### config.mk
export PLATFORM = asap7
export DESIGN_NAME = load_store_unit_flat
export DESIGN_NICKNAME = d
export VERILOG_FILES = /design/src/rtl/kanade_mem_pkg.sv /design/src/rtl/load_store_unit_if.sv /design/src/rtl/load_store_unit_align.sv /design/src/rtl/load_store_unit.sv /design/src/flat_wrapper.sv
export SDC_FILE = /design/constraint.sdc
export NUM_CORES = 1
export LEC_CHECK = 0
export BUFFER_PORTS_ARGS = -buffer_cell BUFx4_ASAP7_75t_R
export CORE_MARGIN = 3
export CORE_UTILIZATION = 51
export CORNER = WC
export DETAILED_ROUTE_END_ITERATION = 10
export PLACE_DENSITY = 0.79
export SLEW_MARGIN = 10
export SYNTH_ARGS = -nofsm -noshare
export SYNTH_HDL_FRONTEND = slang
export SYNTH_HIERARCHICAL = 1
export SYNTH_MINIMUM_KEEP_SIZE = 0
export SYNTH_SLANG_ARGS = --single-unit
### constraint.sdc
# times in ps, capacitances in fF
create_clock -name clk -period 390 [get_ports clk]
set_input_delay 39 -clock clk [delete_from_list [all_inputs] [get_ports clk]]
set_output_delay 39 -clock clk [all_outputs]
set_load 2 [all_outputs]
### src/rtl/kanade_mem_pkg.sv
// rtl/kanade_mem_pkg.sv - shared encodings and helpers for the load/store unit
package kanade_mem_pkg;

  localparam int unsigned RAM_AW = 30;

  typedef enum logic [1:0] {
    SIZE_BYTE = 2'b00,
    SIZE_HALF = 2'b01,
    SIZE_WORD = 2'b10,
    SIZE_RSVD = 2'b11
  } size_e;

  typedef enum logic [2:0] {
    IDLE,
    READ,
    WAIT,
    WRITE,
    RESP
  } lsu_state_e;

  // Reserved size is treated as misaligned so it takes the reject path.
  function automatic logic is_misaligned(input logic [1:0] size, input logic [1:0] lane);
    case (size)
      SIZE_BYTE: return 1'b0;
      SIZE_HALF: return lane[0];
      SIZE_WORD: return lane != 2'b00;
      default:   return 1'b1;
    endcase
  endfunction

endpackage

### src/rtl/load_store_unit_if.sv
// rtl/load_store_unit_if.sv - CPU request and RAM port bundle for the load/store unit
interface load_store_unit_if;
  import kanade_mem_pkg::*;

  logic              req;
  logic              we;
  logic [1:0]        size;
  logic              sign_ext;
  logic [31:0]       addr;
  logic [31:0]       wdata;
  logic              ready;
  logic              done;
  logic              err;
  logic [31:0]       rdata;
  logic              ram_wren;
  logic [RAM_AW-1:0] ram_address;
  logic [31:0]       ram_data;
  logic [31:0]       ram_q;

  modport master (
    output req, we, size, sign_ext, addr, wdata, ram_q,
    input  ready, done, err, rdata, ram_wren, ram_address, ram_data
  );

  modport slave (
    input  req, we, size, sign_ext, addr, wdata, ram_q,
    output ready, done, err, rdata, ram_wren, ram_address, ram_data
  );

endinterface

### src/rtl/load_store_unit_align.sv
// rtl/load_store_unit_align.sv - little-endian lane extract/extend and sub-word merge
module lsu_align
  import kanade_mem_pkg::*;
(
  input  logic [1:0]  size_i,
  input  logic [1:0]  lane_i,
  input  logic        sign_ext_i,
  input  logic [31:0] ram_q_i,
  input  logic [31:0] wdata_i,
  output logic [31:0] load_data_o,
  output logic [31:0] merge_data_o
);

  logic [7:0]  byte_sel;
  logic [15:0] half_sel;

  always_comb begin
    byte_sel     = ram_q_i[{lane_i, 3'b000} +: 8];
    half_sel     = lane_i[1] ? ram_q_i[31:16] : ram_q_i[15:0];
    load_data_o  = ram_q_i;
    merge_data_o = ram_q_i;
    case (size_i)
      SIZE_BYTE: begin
        load_data_o = {{24{sign_ext_i & byte_sel[7]}}, byte_sel};
        merge_data_o[{lane_i, 3'b000} +: 8] = wdata_i[7:0];
      end
      SIZE_HALF: begin
        load_data_o = {{16{sign_ext_i & half_sel[15]}}, half_sel};
        if (lane_i[1]) merge_data_o[31:16] = wdata_i[15:0];
        else           merge_data_o[15:0]  = wdata_i[15:0];
      end
      default: begin
        load_data_o  = ram_q_i;
        merge_data_o = wdata_i;
      end
    endcase
  end

endmodule

### src/rtl/load_store_unit.sv
// rtl/load_store_unit.sv - single-outstanding load/store FSM with read-modify-write for sub-word stores
module load_store_unit
  import kanade_mem_pkg::*;
(
  input  logic             clk,
  input  logic             rst_n,
  load_store_unit_if.slave bus
);

  lsu_state_e  state_q, state_d;
  logic [31:0] addr_q, addr_d;
  logic [31:0] wdata_q, wdata_d;
  logic [31:0] wword_q, wword_d;
  logic [31:0] rdata_q, rdata_d;
  logic [1:0]  size_q, size_d;
  logic        we_q, we_d;
  logic        sign_ext_q, sign_ext_d;
  logic        err_q, err_d;

  logic [31:0] load_data;
  logic [31:0] merge_data;
  logic        misaligned;

  lsu_align u_align (
    .size_i       (size_q),
    .lane_i       (addr_q[1:0]),
    .sign_ext_i   (sign_ext_q),
    .ram_q_i      (bus.ram_q),
    .wdata_i      (wdata_q),
    .load_data_o  (load_data),
    .merge_data_o (merge_data)
  );

  assign misaligned = is_misaligned(bus.size, bus.addr[1:0]);

  always_ff @(posedge clk or negedge rst_n) begin
    if (!rst_n) begin
      state_q    <= IDLE;
      addr_q     <= '0;
      wdata_q    <= '0;
      wword_q    <= '0;
      rdata_q    <= '0;
      size_q     <= '0;
      we_q       <= 1'b0;
      sign_ext_q <= 1'b0;
      err_q      <= 1'b0;
    end else begin
      state_q    <= state_d;
      addr_q     <= addr_d;
      wdata_q    <= wdata_d;
      wword_q    <= wword_d;
      rdata_q    <= rdata_d;
      size_q     <= size_d;
      we_q       <= we_d;
      sign_ext_q <= sign_ext_d;
      err_q      <= err_d;
    end
  end

  always_comb begin
    state_d         = state_q;
    addr_d          = addr_q;
    wdata_d         = wdata_q;
    wword_d         = wword_q;
    rdata_d         = rdata_q;
    size_d          = size_q;
    we_d            = we_q;
    sign_ext_d      = sign_ext_q;
    err_d           = err_q;
    bus.ready       = 1'b0;
    bus.done        = 1'b0;
    bus.err         = 1'b0;
    bus.ram_wren    = 1'b0;
    bus.ram_address = '0;
    bus.ram_data    = '0;

    case (state_q)
      IDLE: begin
        bus.ready = 1'b1;
        if (bus.req) begin
          addr_d     = bus.addr;
          wdata_d    = bus.wdata;
          wword_d    = bus.wdata;
          size_d     = bus.size;
          we_d       = bus.we;
          sign_ext_d = bus.sign_ext;
          err_d      = misaligned;
          if (misaligned)                             state_d = RESP;
          else if (bus.we && bus.size == SIZE_WORD)   state_d = WRITE;
          else                                        state_d = READ;
        end
      end
      READ: begin
        bus.ram_address = addr_q[31:2];
        state_d         = WAIT;
      end
      WAIT: begin
        // ram_q now holds the word addressed in READ.
        bus.ram_address = addr_q[31:2];
        if (we_q) begin
          wword_d = merge_data;
          state_d = WRITE;
        end else begin
          rdata_d = load_data;
          state_d = RESP;
        end
      end
      WRITE: begin
        bus.ram_address = addr_q[31:2];
        bus.ram_wren    = 1'b1;
        bus.ram_data    = wword_q;
        state_d         = RESP;
      end
      RESP: begin
        bus.done = 1'b1;
        bus.err  = err_q;
        state_d  = IDLE;
      end
      default: state_d = IDLE;
    endcase
  end

  assign bus.rdata = rdata_q;

endmodule

### src/flat_wrapper.sv
// flat-port wrapper written by rule: the top's interface ports become plain ports
module load_store_unit_flat import kanade_mem_pkg::*;
  (clk, rst_n, bus_req, bus_we, bus_size, bus_sign_ext, bus_addr, bus_wdata, bus_ram_q, bus_ready, bus_done, bus_err, bus_rdata, bus_ram_wren, bus_ram_address, bus_ram_data);
  load_store_unit_if bus_i ();
  input  logic clk;
  input  logic rst_n;
  input wire logic [$bits(bus_i.req)-1:0] bus_req;
  input wire logic [$bits(bus_i.we)-1:0] bus_we;
  input wire logic [$bits(bus_i.size)-1:0] bus_size;
  input wire logic [$bits(bus_i.sign_ext)-1:0] bus_sign_ext;
  input wire logic [$bits(bus_i.addr)-1:0] bus_addr;
  input wire logic [$bits(bus_i.wdata)-1:0] bus_wdata;
  input wire logic [$bits(bus_i.ram_q)-1:0] bus_ram_q;
  output wire logic [$bits(bus_i.ready)-1:0] bus_ready;
  output wire logic [$bits(bus_i.done)-1:0] bus_done;
  output wire logic [$bits(bus_i.err)-1:0] bus_err;
  output wire logic [$bits(bus_i.rdata)-1:0] bus_rdata;
  output wire logic [$bits(bus_i.ram_wren)-1:0] bus_ram_wren;
  output wire logic [$bits(bus_i.ram_address)-1:0] bus_ram_address;
  output wire logic [$bits(bus_i.ram_data)-1:0] bus_ram_data;
  assign bus_i.req = bus_req;
  assign bus_i.we = bus_we;
  assign bus_i.size = bus_size;
  assign bus_i.sign_ext = bus_sign_ext;
  assign bus_i.addr = bus_addr;
  assign bus_i.wdata = bus_wdata;
  assign bus_i.ram_q = bus_ram_q;
  assign bus_ready = bus_i.ready;
  assign bus_done = bus_i.done;
  assign bus_err = bus_i.err;
  assign bus_rdata = bus_i.rdata;
  assign bus_ram_wren = bus_i.ram_wren;
  assign bus_ram_address = bus_i.ram_address;
  assign bus_ram_data = bus_i.ram_data;
  load_store_unit u_core (.clk(clk), .rst_n(rst_n), .bus(bus_i));
endmodule
==> impl_metrics.csv, run 1 <==
group,metric,value,unit
synthesis,ys_ff_latch,136,
synthesis,synth.cells.most_frequent,"AO21x1_ASAP7_75t_R, NOR2x1_ASAP7_75t_R, DFFASRHQNx1_ASAP7_75t_R",
timing,timing_worst_slew_pin_value,170.7,ps
placed_design,finalWeightedCongestion,0.6027,
die,fp.dieH,21.31,µm
clock_tree,clock_tree.root_cell,"BUFx4_ASAP7_75t_R",
drt,vias_per_cell,7.358,
synthesis,postSynth.asyncResetShare,1.000,
cells_and_area,flow.area_growth_from_synthesis,49.55,%
die,floorplan.io_pins,201,
min_path,hold_path.class,"input pin to register",
timing,finalClockSkew,9.976,ps
setup_path,timing.critical_path.required,351,ps
power,power.static_leakage,2349,nW
setup_path,critical_path_arrival,479,ps
timing,post-route-worst-setup-slack,-127.7,ps
synthesis,synth.yosys.warnings,34,
synthesis,synthDominantCellAreaShare,0.4313,
clock_tree,worst_skew_pair_later_pin_latency,128,ps
clock_tree,cts.path.max_buffers,2,
timing,max_slew_margin,0.4664,
clock_tree,cts_max_level,4,
drt,drt-wirelength-per-cell,2.784,µm
die,floorplan.core_area,226.9,µm²
cells_and_area,post_route_cells_drive_above_1_share,0.4887,
global_routing,overflow,0,
synthesis,post-synth-top-area-cell,"DFFASRHQNx1_ASAP7_75t_R",
global_routing,first_global_vias,10060,
synthesis,ys_dominant_reg_cell,"DFFASRHQNx1_ASAP7_75t_R",
flow_run,number_of_max_cap_violations,0,
clock_tree,number_of_buffers_created_by_cts,17,
outcome,violations,"setup timing",
power,power_density,14030,nW/µm²
cells_and_area,post-route-util,0.7877,
drt,drt_first_iter_violations,418,
setup_path,critPathCaptureType,"output port",
placed_design,hpwl,2.781,mm
synthesis,syn_area_per_cell,0.1340,µm²
cells_and_area,antenna-diode-count,0,
setup_path,critical_path_peak_fanout,12,
timing,setup_repair_after_global_routing_missed_its_margin,"yes",
synthesis,synth_most_common_cell,"AO21x1_ASAP7_75t_R",
timing,finalCritPeriodShare,1.327,
outcome,run_status,"complete, but fails checks",
power,ir_drop,5.578,mV
drt,m4_wirelength_from_detailed_routing,737,µm
die,effective_utilization_at_floorplan,0.5267,
timing,endpoints_failing_setup,155,
cells_and_area,nets_final,1547,
synthesis,syn_inst,892,
setup_path,critPathKind,"register to output port",
global_routing,grt_max_degree,62,
timing,finalHoldViolations,0,
clock_tree,cts_sinks,136,
drt,drt-m2-wl,1.249,mm
placed_design,io_buffers,200,
timing,finalHoldWorstSlack,5.918,ps
synthesis,synthesis.area,119.5,µm²
timing,layout_min_cycle_time,517.7,ps
clock_tree,clock_tree_from_tritoncts,"built",
global_routing,first_pass_grt_wire_length,5.872,mm
synthesis,synth_area_leaders,"DFFASRHQNx1_ASAP7_75t_R, AO21x1_ASAP7_75t_R, NOR2x1_ASAP7_75t_R",
clock_tree,clk_transition_reported_paths,25,ps
min_path,worstHoldPathCells,3,
die,overall_die_area,454.1,µm²
drt,drt_drc_violations_left,0,
drt,ant_nets,0,
die,width_of_the_die,21.31,µm
drt,detail_route.first_pass.iterations,4,
setup_path,critPathLaunchType,"register",
drt,route.final.wire_length,4.363,mm
power,design_power_total,2.508,mW
synthesis,yosys.cell_types.count,29,
drt,routed_wire_length_on_m3,2.131,mm
synthesis,ys_seq_area_frac,0.4313,
global_routing,grt.total_usage,0.1026,
die,row_count,55,
timing,fmaxAchievable,1932,MHz
timing,drv_slew,0,
drt,total_number_of_vias,11530,
setup_path,r2r.worst_path.cells,7,
metrics by stage:
stage | worst slack, ps | std cells | area, µm² | TNS (ps)
after floorplan | -20.52 | 1027 | 125.6 | -575.3
after global placement | -16.96 | 1340 | 149.6 | -521.2
after detailed placement | -21.76 | 1340 | 149.6 | -793.0
after CTS | -119.3 | 1549 | 173.3 | -7616
after global routing | -136.5 | 1567 | 178.8 | -10075
final | -127.7 | 1567 | 178.8 | -9379
per-layer routing:
metal  GRT usage  share of wire
M7             0              0
M2        0.2116           0.29
M3        0.2000           0.49
M4       0.05265           0.17
M5       0.03947          0.055
M6             0        0.00046
worst max-delay path, stage by stage (launching register included):
cell and delay, ps:
DFFASRHQNx1_ASAP7_75t_R 100, BUFx2_ASAP7_75t_R 56, OR3x2_ASAP7_75t_R 75, BUFx10_ASAP7_75t_R 50, NOR2x1_ASAP7_75t_R 21, BUFx4_ASAP7_75t_R 40
state kept, by name (all words and copies together) (netlist names):
| name | flops |
|---|---|
| u_core/addr_q | 32 |
| u_core/wdata_q | 32 |
| u_core/size_q | 2 |
| u_core/we_q | 1 |
| u_core/state_q | 3 |
| u_core/bus.rdata | 32 |
| u_core/sign_ext_q | 1 |
| u_core/wword_q | 32 |
| u_core/err_q | 1 |
area by class of cell:
cell class | instances | area, µm²
multi-input cells | 606 | 60.86
well taps | 110 | 3.208
repair buffers | 467 | 48.62
clock inverters | 12 | 1.166
fillers | 946 | 48.19
flip-flops and latches | 136 | 51.55
clock buffers | 20 | 3.689
inverters | 80 | 3.703
tie cells | 136 | 5.949
repair_timing:
| item | CTS | global route |
|---|---|---|
| setup endpoints to repair | 128 | 155 |
| pin swaps | 45 | 23 |
| gates cloned | 12 | 7 |
| setup buffers | 15 | 5 |
| hold endpoints to repair | 140 | 8 |
| hold buffers | 150 | 9 |
cell families (layout without fill, tap and decap cells):
kind of cell | count (synthesis) | count (layout) | share of synthesized area
other | 1 | 136 | 0.0003659
flip-flops | 136 | 136 | 0.4313
AND/OR/NAND/NOR | 296 | 296 | 0.2188
AO/OA/AOI/OAI | 309 | 310 | 0.2641
buffers and inverters | 150 | 579 | 0.08539
power breakdown:
part           switching [mW]  internal (mW)  total [mW]
Combinational           0.691          0.798        1.49
Sequential              0.151          0.550       0.702
Clock                   0.149          0.166       0.316
Total                   0.992           1.51        2.51
cells in the final DEF (no fill, tap or decap), types with 2 or more instances in the layout:
master,netlist,final
AO21x1_ASAP7_75t_R,170,167
INVx5_ASAP7_75t_R,0,4
BUFx6f_ASAP7_75t_R,18,80
INVx4_ASAP7_75t_R,0,2
BUFx8_ASAP7_75t_R,0,2
AND2x2_ASAP7_75t_R,41,27
AO222x2_ASAP7_75t_R,24,24
INVx2_ASAP7_75t_R,1,8
BUFx3_ASAP7_75t_R,16,15
TIEHIx1_ASAP7_75t_R,1,136
INVx3_ASAP7_75t_R,0,4
INVx6_ASAP7_75t_R,0,4
OA21x2_ASAP7_75t_R,66,66
AO221x1_ASAP7_75t_R,7,7
AOI211x1_ASAP7_75t_R,2,2
AND2x4_ASAP7_75t_R,1,15
AO32x1_ASAP7_75t_R,16,16
NOR2x1_ASAP7_75t_R,167,136
OR2x2_ASAP7_75t_R,2,2
DFFASRHQNx1_ASAP7_75t_R,136,136
OR3x1_ASAP7_75t_R,20,19
AO21x2_ASAP7_75t_R,20,24
AND3x2_ASAP7_75t_R,0,3
NOR2x2_ASAP7_75t_R,2,33
BUFx10_ASAP7_75t_R,0,17
NAND2x1_ASAP7_75t_R,37,34
INVx1_ASAP7_75t_R,79,70
BUFx4f_ASAP7_75t_R,1,19
BUFx12f_ASAP7_75t_R,0,18
BUFx2_ASAP7_75t_R,35,196
BUFx4_ASAP7_75t_R,0,140
NAND2x2_ASAP7_75t_R,1,4
AND3x1_ASAP7_75t_R,23,19
path summary, 6_finish.rpt:
path,start,endpoint,slack (ps)
worst min register to register,u_core/wword_q[6]$_DFFE_PN0P_,u_core/wword_q[6]$_DFFE_PN0P_,108
worst max-delay path,u_core/state_q[0]$_DFFE_PN0P_,bus_ram_data[21],-128
max in group asynchronous,rst_n,u_core/wword_q[11]$_DFFE_PN0P_,292
worst max register to register,u_core/addr_q[1]$_DFFE_PN0P_,u_core/wword_q[11]$_DFFE_PN0P_,-40
min in group asynchronous,rst_n,u_core/wword_q[27]$_DFFE_PN0P_,7
worst min-delay path,bus_ram_q[4],u_core/bus.rdata[4]$_DFFE_PN0P_,6
No activity file was read; power rests on OpenSTA's default activity.
==> run 2, diff against run 1 <==
--- a/config.mk
+++ b/config.mk
@@ -7,10 +7,12 @@
 export LEC_CHECK = 0
 export BUFFER_PORTS_ARGS = -buffer_cell BUFx4_ASAP7_75t_R
 export CORE_MARGIN = 3
-export CORE_UTILIZATION = 51
+export CORE_UTILIZATION = 45
 export CORNER = WC
+export CTS_CLUSTER_SIZE = 10
 export DETAILED_ROUTE_END_ITERATION = 10
-export PLACE_DENSITY = 0.79
+export HOLD_SLACK_MARGIN = 3.0
+export PLACE_DENSITY = 0.72
 export SLEW_MARGIN = 10
 export SYNTH_ARGS = -nofsm -noshare
 export SYNTH_HDL_FRONTEND = slang
==> impl_metrics.csv, run 2 (synthesis results as in run 1) <==
group,metric,value,unit
placed_design,placed_cells,1345,
setup_path,worst_path_dominant_cell_family,"buffers and inverters",
placed_design,finalWeightedCongestion,0.5954,
die,row_count,59,
setup_path,cp_num_cells,5,
drt,drt-wirelength-per-cell,2.535,µm
outcome,run_status,"complete, but fails checks",
placed_design,hpwl,2.859,mm
cells_and_area,layout.filler_cells,1282,
clock_tree,cts_max_level,4,
cells_and_area,layout_commonest_cell,"BUFx2_ASAP7_75t_R",
setup_path,critPathCaptureType,"output port",
power,power.clock.fraction,0.125,
power,ir_drop,6.389,mV
global_routing,overflow,0,
timing,endpoints_failing_setup,199,
drt,drt_drc_violations_left,0,
timing,fmaxAchievable,2104,MHz
drt,vias_per_cell,6.939,
setup_path,critPathLaunchType,"register",
cells_and_area,post_route_cells_drive_above_1_share,0.4815,
setup_path,cp_num_buf_inv,3,
min_path,hold_start,"bus_addr[8]",
clock_tree,clock_tree_from_tritoncts,"built",
cells_and_area,flow.area_growth_from_synthesis,49.91,%
placed_design,io_buffers,200,
drt,drt_first_iter_violations,371,
cells_and_area,final_cells,1607,
setup_path,r2r_setup_slack,-55,ps
timing,drv_slew,0,
setup_path,critical_path_peak_fanout,7,
clock_tree,cts_sinks,136,
die,effective_utilization_at_floorplan,0.4616,
power,power_switching_share,0.3837,
power,cellInternalPower,1.525,mW
setup_path,critical_path.reg2reg.endpoint,"u_core/wword_q[19]$_DFFE_PN0P_",
drt,routed_wire_length_on_m3,1.868,mm
timing,layout_min_cycle_time,475.2,ps
outcome,violations,"setup timing",
die,floorplan.core_area,258.9,µm²
power,power.share.combinational,0.599,
drt,m4_wirelength_from_detailed_routing,652,µm
power,net-switching-power,0.9510,mW
setup_path,critPathKind,"register to output port",
timing,post-route-worst-setup-slack,-85.19,ps
die,overall_die_area,497.2,µm²
cells_and_area,antenna-diode-count,0,
clock_tree,clk_transition_reported_paths,25,ps
timing,max_slew_margin,0.4300,
global_routing,first_pass_grt_wire_length,5.674,mm
clock_tree,worst_skew_pair_later_pin_latency,126,ps
power,power.sequential.fraction,0.276,
setup_path,r2r.worst_path.cells,8,
setup_path,crit_path_max_incr_delay,111,ps
setup_path,critical-path-slowest-cell,"DFFASRHQNx1_ASAP7_75t_R",
timing,setup-tns-final,-7905,ps
cells_and_area,post-route-util,0.6920,
flow_run,number_of_max_cap_violations,0,
power,power.static_leakage,2293,nW
timing,finalHoldWorstSlack,7.385,ps
die,floorplan.io_pins,201,
clock_tree,cts.path.max_buffers,2,
min_path,hold_path.class,"input pin to register",
min_path,worstHoldPathCells,4,
die,width_of_the_die,22.30,µm
setup_path,worst_r2r_startpoint,"u_core/state_q[1]$_DFFE_PN0P_",
drt,route.final.wire_length,4.074,mm
timing,setup_repair_after_global_routing_missed_its_margin,"yes",
setup_path,ordered_cell_list_for_the_critical_path,"BUFx3 -> AO21x2 -> BUFx6f -> NOR2x1 -> BUFx4f",
cells_and_area,most_frequent_cells_in_the_layout,"BUFx2_ASAP7_75t_R, AO21x1_ASAP7_75t_R, NOR2x1_ASAP7_75t_R",
drt,ant_nets,0,
clock_tree,clock_tree.root_cell,"BUFx4_ASAP7_75t_R",
die,fp.dieH,22.30,µm
cells_and_area,nets_final,1579,
clock_tree,number_of_buffers_created_by_cts,17,
global_routing,first_global_vias,9792,
timing,timing_worst_slew_pin_value,182.4,ps
global_routing,grt_max_degree,66,
timing,finalHoldViolations,0,
timing,finalClockSkew,8.227,ps
power,power_density,13830,nW/µm²
setup_path,timing.critical_path.required,351,ps
global_routing,grt.total_usage,0.08992,
drt,total_number_of_vias,11150,
timing,finalCritPeriodShare,1.218,
min_path,hold-path-endpoint,"u_core/addr_q[8]$_DFFE_PN0P_",
drt,drt-m2-wl,1.300,mm
setup_path,critical_path_arrival,436,ps
drt,detail_route.first_pass.iterations,4,
run 2: final cells by class:
| type | instances | area [µm²] | area share |
|---|---|---|---|
| Multi-Input combinational cell | 608 | 59.22 | 0.3305 |
| Sequential cell | 136 | 51.55 | 0.2877 |
| Timing Repair Buffer | 497 | 50.42 | 0.2814 |
| Tie cell | 136 | 5.949 | 0.03320 |
| Clock buffer | 19 | 3.616 | 0.02018 |
| Inverter | 80 | 3.601 | 0.02010 |
| Tap cell | 118 | 3.441 | 0.01920 |
| Clock inverter | 13 | 1.385 | 0.007730 |
run 2: repair_timing:
action	4_1_cts	5_1_grt
endpoints found under the hold margin	143	17
endpoints found under the setup margin	153	197
pin swaps	20	9
gates cloned	7	13
hold buffers	149	20
setup buffers	13	29
run 2: how the worst max path moves through the flow:
stage / from / slack (ps) / end
6_report: u_core/state_q[1]$_DFFE_PN0P_ / -85 / bus_ram_address[28]
5_1_grt: u_core/state_q[0]$_DFFE_PN0P_ / -99 / bus_ram_data[14]
4_1_cts: u_core/state_q[0]$_DFFE_PN0P_ / -85 / bus_ram_data[28]
3_5_place_dp: u_core/addr_q[1]$_DFFE_PN0P_ / -31 / u_core/wword_q[31]$_DFFE_PN0P_
3_3_place_gp: u_core/addr_q[1]$_DFFE_PN0P_ / -27 / u_core/wword_q[31]$_DFFE_PN0P_
2_1_floorplan: u_core/size_q[1]$_DFFE_PN0P_ / -21 / u_core/bus.rdata[12]$_DFFE_PN0P_
run 2: metal layers:
| metal | vias up | share of wire | global-route usage |
|---|---|---|---|
| M1 | 4052 | - | - |
| M2 | 5866 | 0.32 | 0.1872 |
| M3 | 1045 | 0.46 | 0.1670 |
| M4 | 168 | 0.16 | 0.05147 |
| M5 | 14 | 0.059 | 0.03715 |
| M6 | 6 | 0.0012 | 0 |
| M7 | - | 0.0015 | 0 |
run 2: metrics by stage:
| step | area, µm² | setup slack [ps] | power (mW) |
|---|---|---|---|
| 6_report | 179.2 | -85.19 | 2.478 |
| 3_3_place_gp | 149.5 | -26.89 | 1.907 |
| 2_1_floorplan | 125.6 | -20.52 | 1.637 |
| 5_1_grt | 179.2 | -99.00 | 2.557 |
| 3_5_place_dp | 149.5 | -30.52 | 1.917 |
| 4_1_cts | 170.6 | -85.07 | 2.320 |
run 2: power by group through the flow:
stage	Sequential [mW]	Combinational [mW]	Clock, mW
3_5_place_dp	0.686	1.23	0
5_1_grt	0.694	1.54	0.321
4_1_cts	0.680	1.33	0.309
6_report	0.685	1.48	0.309
3_3_place_gp	0.687	1.22	0
2_1_floorplan	0.666	0.971	0
run 2: tightest hold or removal path: stages:
cell	delay, ps
BUFx2_ASAP7_75t_R	23
BUFx4_ASAP7_75t_R	37
BUFx2_ASAP7_75t_R	28
AO21x1_ASAP7_75t_R	30
==> run 3, diff against run 2 <==
--- a/config.mk
+++ b/config.mk
@@ -5,6 +5,7 @@
 export SDC_FILE = /design/constraint.sdc
 export NUM_CORES = 1
 export LEC_CHECK = 0
+export ABC_AREA = 1
 export BUFFER_PORTS_ARGS = -buffer_cell BUFx4_ASAP7_75t_R
 export CORE_MARGIN = 3
 export CORE_UTILIZATION = 45
@@ -12,10 +13,11 @@
 export CTS_CLUSTER_SIZE = 10
 export DETAILED_ROUTE_END_ITERATION = 10
 export HOLD_SLACK_MARGIN = 3.0
-export PLACE_DENSITY = 0.72
+export PLACE_DENSITY = 0.71
 export SLEW_MARGIN = 10
 export SYNTH_ARGS = -nofsm -noshare
 export SYNTH_HDL_FRONTEND = slang
 export SYNTH_HIERARCHICAL = 1
 export SYNTH_MINIMUM_KEEP_SIZE = 0
 export SYNTH_SLANG_ARGS = --single-unit
+export TNS_END_PERCENT = 5
==> impl_metrics.csv, run 3 <==
group,metric,value,unit
outcome,run_status,"complete, but fails checks",
outcome,violations,"setup timing",
power,cellInternalPower,1.428,mW
setup_path,timing.critical_path.required,351,ps
global_routing,first_global_vias,10850,
synthesis,post-synth-top-area-cell,"DFFASRHQNx1_ASAP7_75t_R",
cells_and_area,nets_final,1777,
drt,drt_drc_violations_left,0,
clock_tree,clock_tree_from_tritoncts,"built",
clock_tree,clk_transition_reported_paths,25,ps
die,effective_utilization_at_floorplan,0.4592,
die,floorplan.core_area,302.3,µm²
cells_and_area,final_cells,1815,
power,design_power_total,2.548,mW
power,power_switching_share,0.4385,
synthesis,syn_area_per_cell,0.1263,µm²
timing,finalCritPeriodShare,1.222,
synthesis,synth_most_common_cell,"NOR2x1_ASAP7_75t_R",
synthesis,synth_area_leaders,"DFFASRHQNx1_ASAP7_75t_R, OAI21x1_ASAP7_75t_R, NOR2x1_ASAP7_75t_R",
power,power.static_leakage,2351,nW
timing,finalHoldViolations,0,
synthesis,syn_inst,1099,
placed_design,io_buffers,200,
timing,layout_min_cycle_time,476.6,ps
timing,max_slew_margin,0.3702,
setup_path,critPathCaptureType,"output port",
cells_and_area,flow.area_growth_from_synthesis,42.05,%
global_routing,first_pass_grt_wire_length,6.196,mm
die,overall_die_area,555.3,µm²
global_routing,overflow,0,
placed_design,finalWeightedCongestion,0.5871,
synthesis,yosys.cell_types.count,28,
drt,drt_first_iter_violations,239,
cells_and_area,antenna-diode-count,0,
synthesis,postSynth.asyncResetShare,1.000,
setup_path,critPathKind,"register to output port",
setup_path,critical_path_peak_fanout,8,
setup_path,critical_path_arrival,438,ps
die,width_of_the_die,23.57,µm
clock_tree,cts.path.max_buffers,2,
placed_design,placed_cells,1583,
die,floorplan.io_pins,201,
clock_tree,clock_tree.root_cell,"BUFx4_ASAP7_75t_R",
setup_path,r2r_setup_slack,-52,ps
clock_tree,number_of_buffers_created_by_cts,17,
die,fp.dieH,23.57,µm
power,power.share.combinational,0.614,
power,power.sequential.fraction,0.259,
drt,drt-wirelength-per-cell,2.310,µm
timing,fmaxAchievable,2098,MHz
timing,setup_repair_after_global_routing_missed_its_margin,"yes",
cells_and_area,layout.filler_cells,1570,
clock_tree,cts_max_level,4,
power,ir_drop,4.502,mV
timing,timing_worst_slew_pin_value,201.5,ps
synthesis,synthesis.area,138.8,µm²
timing,post-route-worst-setup-slack,-86.63,ps
cells_and_area,total_area_of_multi_input_combinational_cells,73.89,µm²
drt,ant_nets,0,
synthesis,ys_dominant_reg_cell,"DFFASRHQNx1_ASAP7_75t_R",
global_routing,grt.total_usage,0.08820,
drt,route.final.wire_length,4.193,mm
synthesis,synth.yosys.warnings,34,
drt,total_number_of_vias,11930,
clock_tree,worst_skew_pair_later_pin_latency,127,ps
cells_and_area,post_route_cells_drive_above_1_share,0.3568,
drt,detail_route.first_pass.iterations,4,
power,power_density,12920,nW/µm²
cells_and_area,layout_commonest_cell,"BUFx2_ASAP7_75t_R",
clock_tree,cts_sinks,136,
placed_design,hpwl,3.169,mm
setup_path,critPathLaunchType,"register",
cells_and_area,most_frequent_cells_in_the_layout,"BUFx2_ASAP7_75t_R, NOR2x1_ASAP7_75t_R, INVx1_ASAP7_75t_R",
drt,vias_per_cell,6.571,
power,net-switching-power,1.117,mW
timing,endpoints_failing_setup,157,
min_path,hold_path.class,"input pin to register",
timing,finalClockSkew,9.253,ps
cells_and_area,post-route-util,0.6523,
global_routing,grt_max_degree,65,
synthesis,ys_seq_area_frac,0.3713,
power,power.clock.fraction,0.127,
die,row_count,64,
flow_run,number_of_max_cap_violations,0,
synthesis,ys_ff_latch,136,
synthesis,synth.cells.most_frequent,"NOR2x1_ASAP7_75t_R, INVx1_ASAP7_75t_R, OAI21x1_ASAP7_75t_R",
timing,drv_slew,0,
cells_and_area,area.sequential,51.55,µm²
synthesis,synthDominantCellAreaShare,0.3713,
-- run 3: cell count changes in the layout (fill, tap and decap cells not counted), moves of 20 or more --
| cell | before | now |
|---|---|---|
| AND3x1_ASAP7_75t_R | 20 | 40 |
| AO21x1_ASAP7_75t_R | 167 | 94 |
| AO21x2_ASAP7_75t_R | 25 | 2 |
| AO222x2_ASAP7_75t_R | 24 | 0 |
| AOI22x1_ASAP7_75t_R | 0 | 34 |
| BUFx4f_ASAP7_75t_R | 25 | 1 |
| INVx1_ASAP7_75t_R | 74 | 160 |
| NAND2x1_ASAP7_75t_R | 33 | 97 |
| NOR2x1_ASAP7_75t_R | 159 | 179 |
| NOR3x1_ASAP7_75t_R | 0 | 32 |
| OA21x2_ASAP7_75t_R | 66 | 11 |
| OAI21x1_ASAP7_75t_R | 1 | 141 |
-- run 3: final timing paths --
| kind | startpoint | to | depth (start not counted) |
|---|---|---|---|
| max in group asynchronous | rst_n | u_core/wword_q[4]$_DFFE_PN0P_ | 5 |
| setup reg to reg | u_core/addr_q[1]$_DFFE_PN0P_ | u_core/wword_q[15]$_DFFE_PN0P_ | 10 |
| setup / recovery | u_core/state_q[2]$_DFFE_PN0P_ | bus_ram_data[5] | 6 |
| min in group asynchronous | rst_n | u_core/state_q[2]$_DFFE_PN0P_ | 5 |
| hold reg to reg | u_core/bus.rdata[27]$_DFFE_PN0P_ | u_core/bus.rdata[27]$_DFFE_PN0P_ | 1 |
| hold / removal | bus_wdata[28] | u_core/wword_q[28]$_DFFE_PN0P_ | 6 |
-- run 3: metal layers --
| metal | vias to the layer above | routed length, µm | GRT usage |
|---|---|---|---|
| M6 | 0 | 0 | 0 |
| M4 | 130 | 488 | 0.03681 |
| M5 | 4 | 193 | 0.02717 |
| M2 | 6476 | 1539 | 0.1938 |
| M3 | 809 | 1972 | 0.1723 |
| M1 | 4508 | - | - |
| M7 | - | 0 | 0 |
-- run 3: per-stage QoR --
stage	hold slack [ps]	setup slack, ps	area [µm²]	setup TNS [ps]
2_1_floorplan	10.75	-27.79	145.2	-934.2
3_3_place_gp	66.97	-48.34	172.5	-1664
3_5_place_dp	68.56	-52.51	172.5	-1927
4_1_cts	3.209	-87.47	195.0	-6537
5_1_grt	3.313	-107.7	197.2	-9125
6_report	7.012	-86.63	197.2	-6913
-- run 3: power groups by stage --
stage / clock, mW / sequential (mW) / combinational [mW]
finish: 0.325 / 0.659 / 1.56
global route: 0.337 / 0.668 / 1.64
CTS: 0.326 / 0.657 / 1.55
detailed placement: 0 / 0.663 / 1.46
global placement: 0 / 0.662 / 1.45
floorplan: 0 / 0.650 / 1.12
-- run 3: kinds of logic (layout without fill, tap and decap cells) --
kind of cell | count (synthesis) | after routing | share of synthesized area
and+or+nand+nor | 415 | 415 | 0.2897
AOI/OAI and AO/OA | 298 | 298 | 0.2374
buffers and inverters | 249 | 702 | 0.1012
DFF | 136 | 136 | 0.3713
other | 1 | 136 | 0.0003150
-- run 3: timing repair --
action / 4_1_cts / 5_1_grt
endpoints found under the hold margin: 198 / 19
pin swaps: 6 / 4
setup buffers: 6 / 0
gates cloned: 4 / 0
hold buffers: 171 / 19
endpoints found under the setup margin: 130 / 189
-- run 3: cell type report --
| cell class | instances | share of cell area |
|---|---|---|
| multi-input combinational | 713 | 0.3747 |
| sequential | 136 | 0.2614 |
| timing repair buffer | 497 | 0.2482 |
| inverter | 173 | 0.03992 |
| tie | 136 | 0.03016 |
| clock buffer | 21 | 0.02026 |
| tap | 128 | 0.01893 |
| clock inverter | 11 | 0.006505 |
-- run 3: critical path, stage by stage (launching register included) --
cell	delay, ps
DFFASRHQNx1_ASAP7_75t_R	91
BUFx3_ASAP7_75t_R	38
INVx4_ASAP7_75t_R	14
NOR2x2_ASAP7_75t_R	42
BUFx6f_ASAP7_75t_R	47
AND3x1_ASAP7_75t_R	44
BUFx6f_ASAP7_75t_R	29
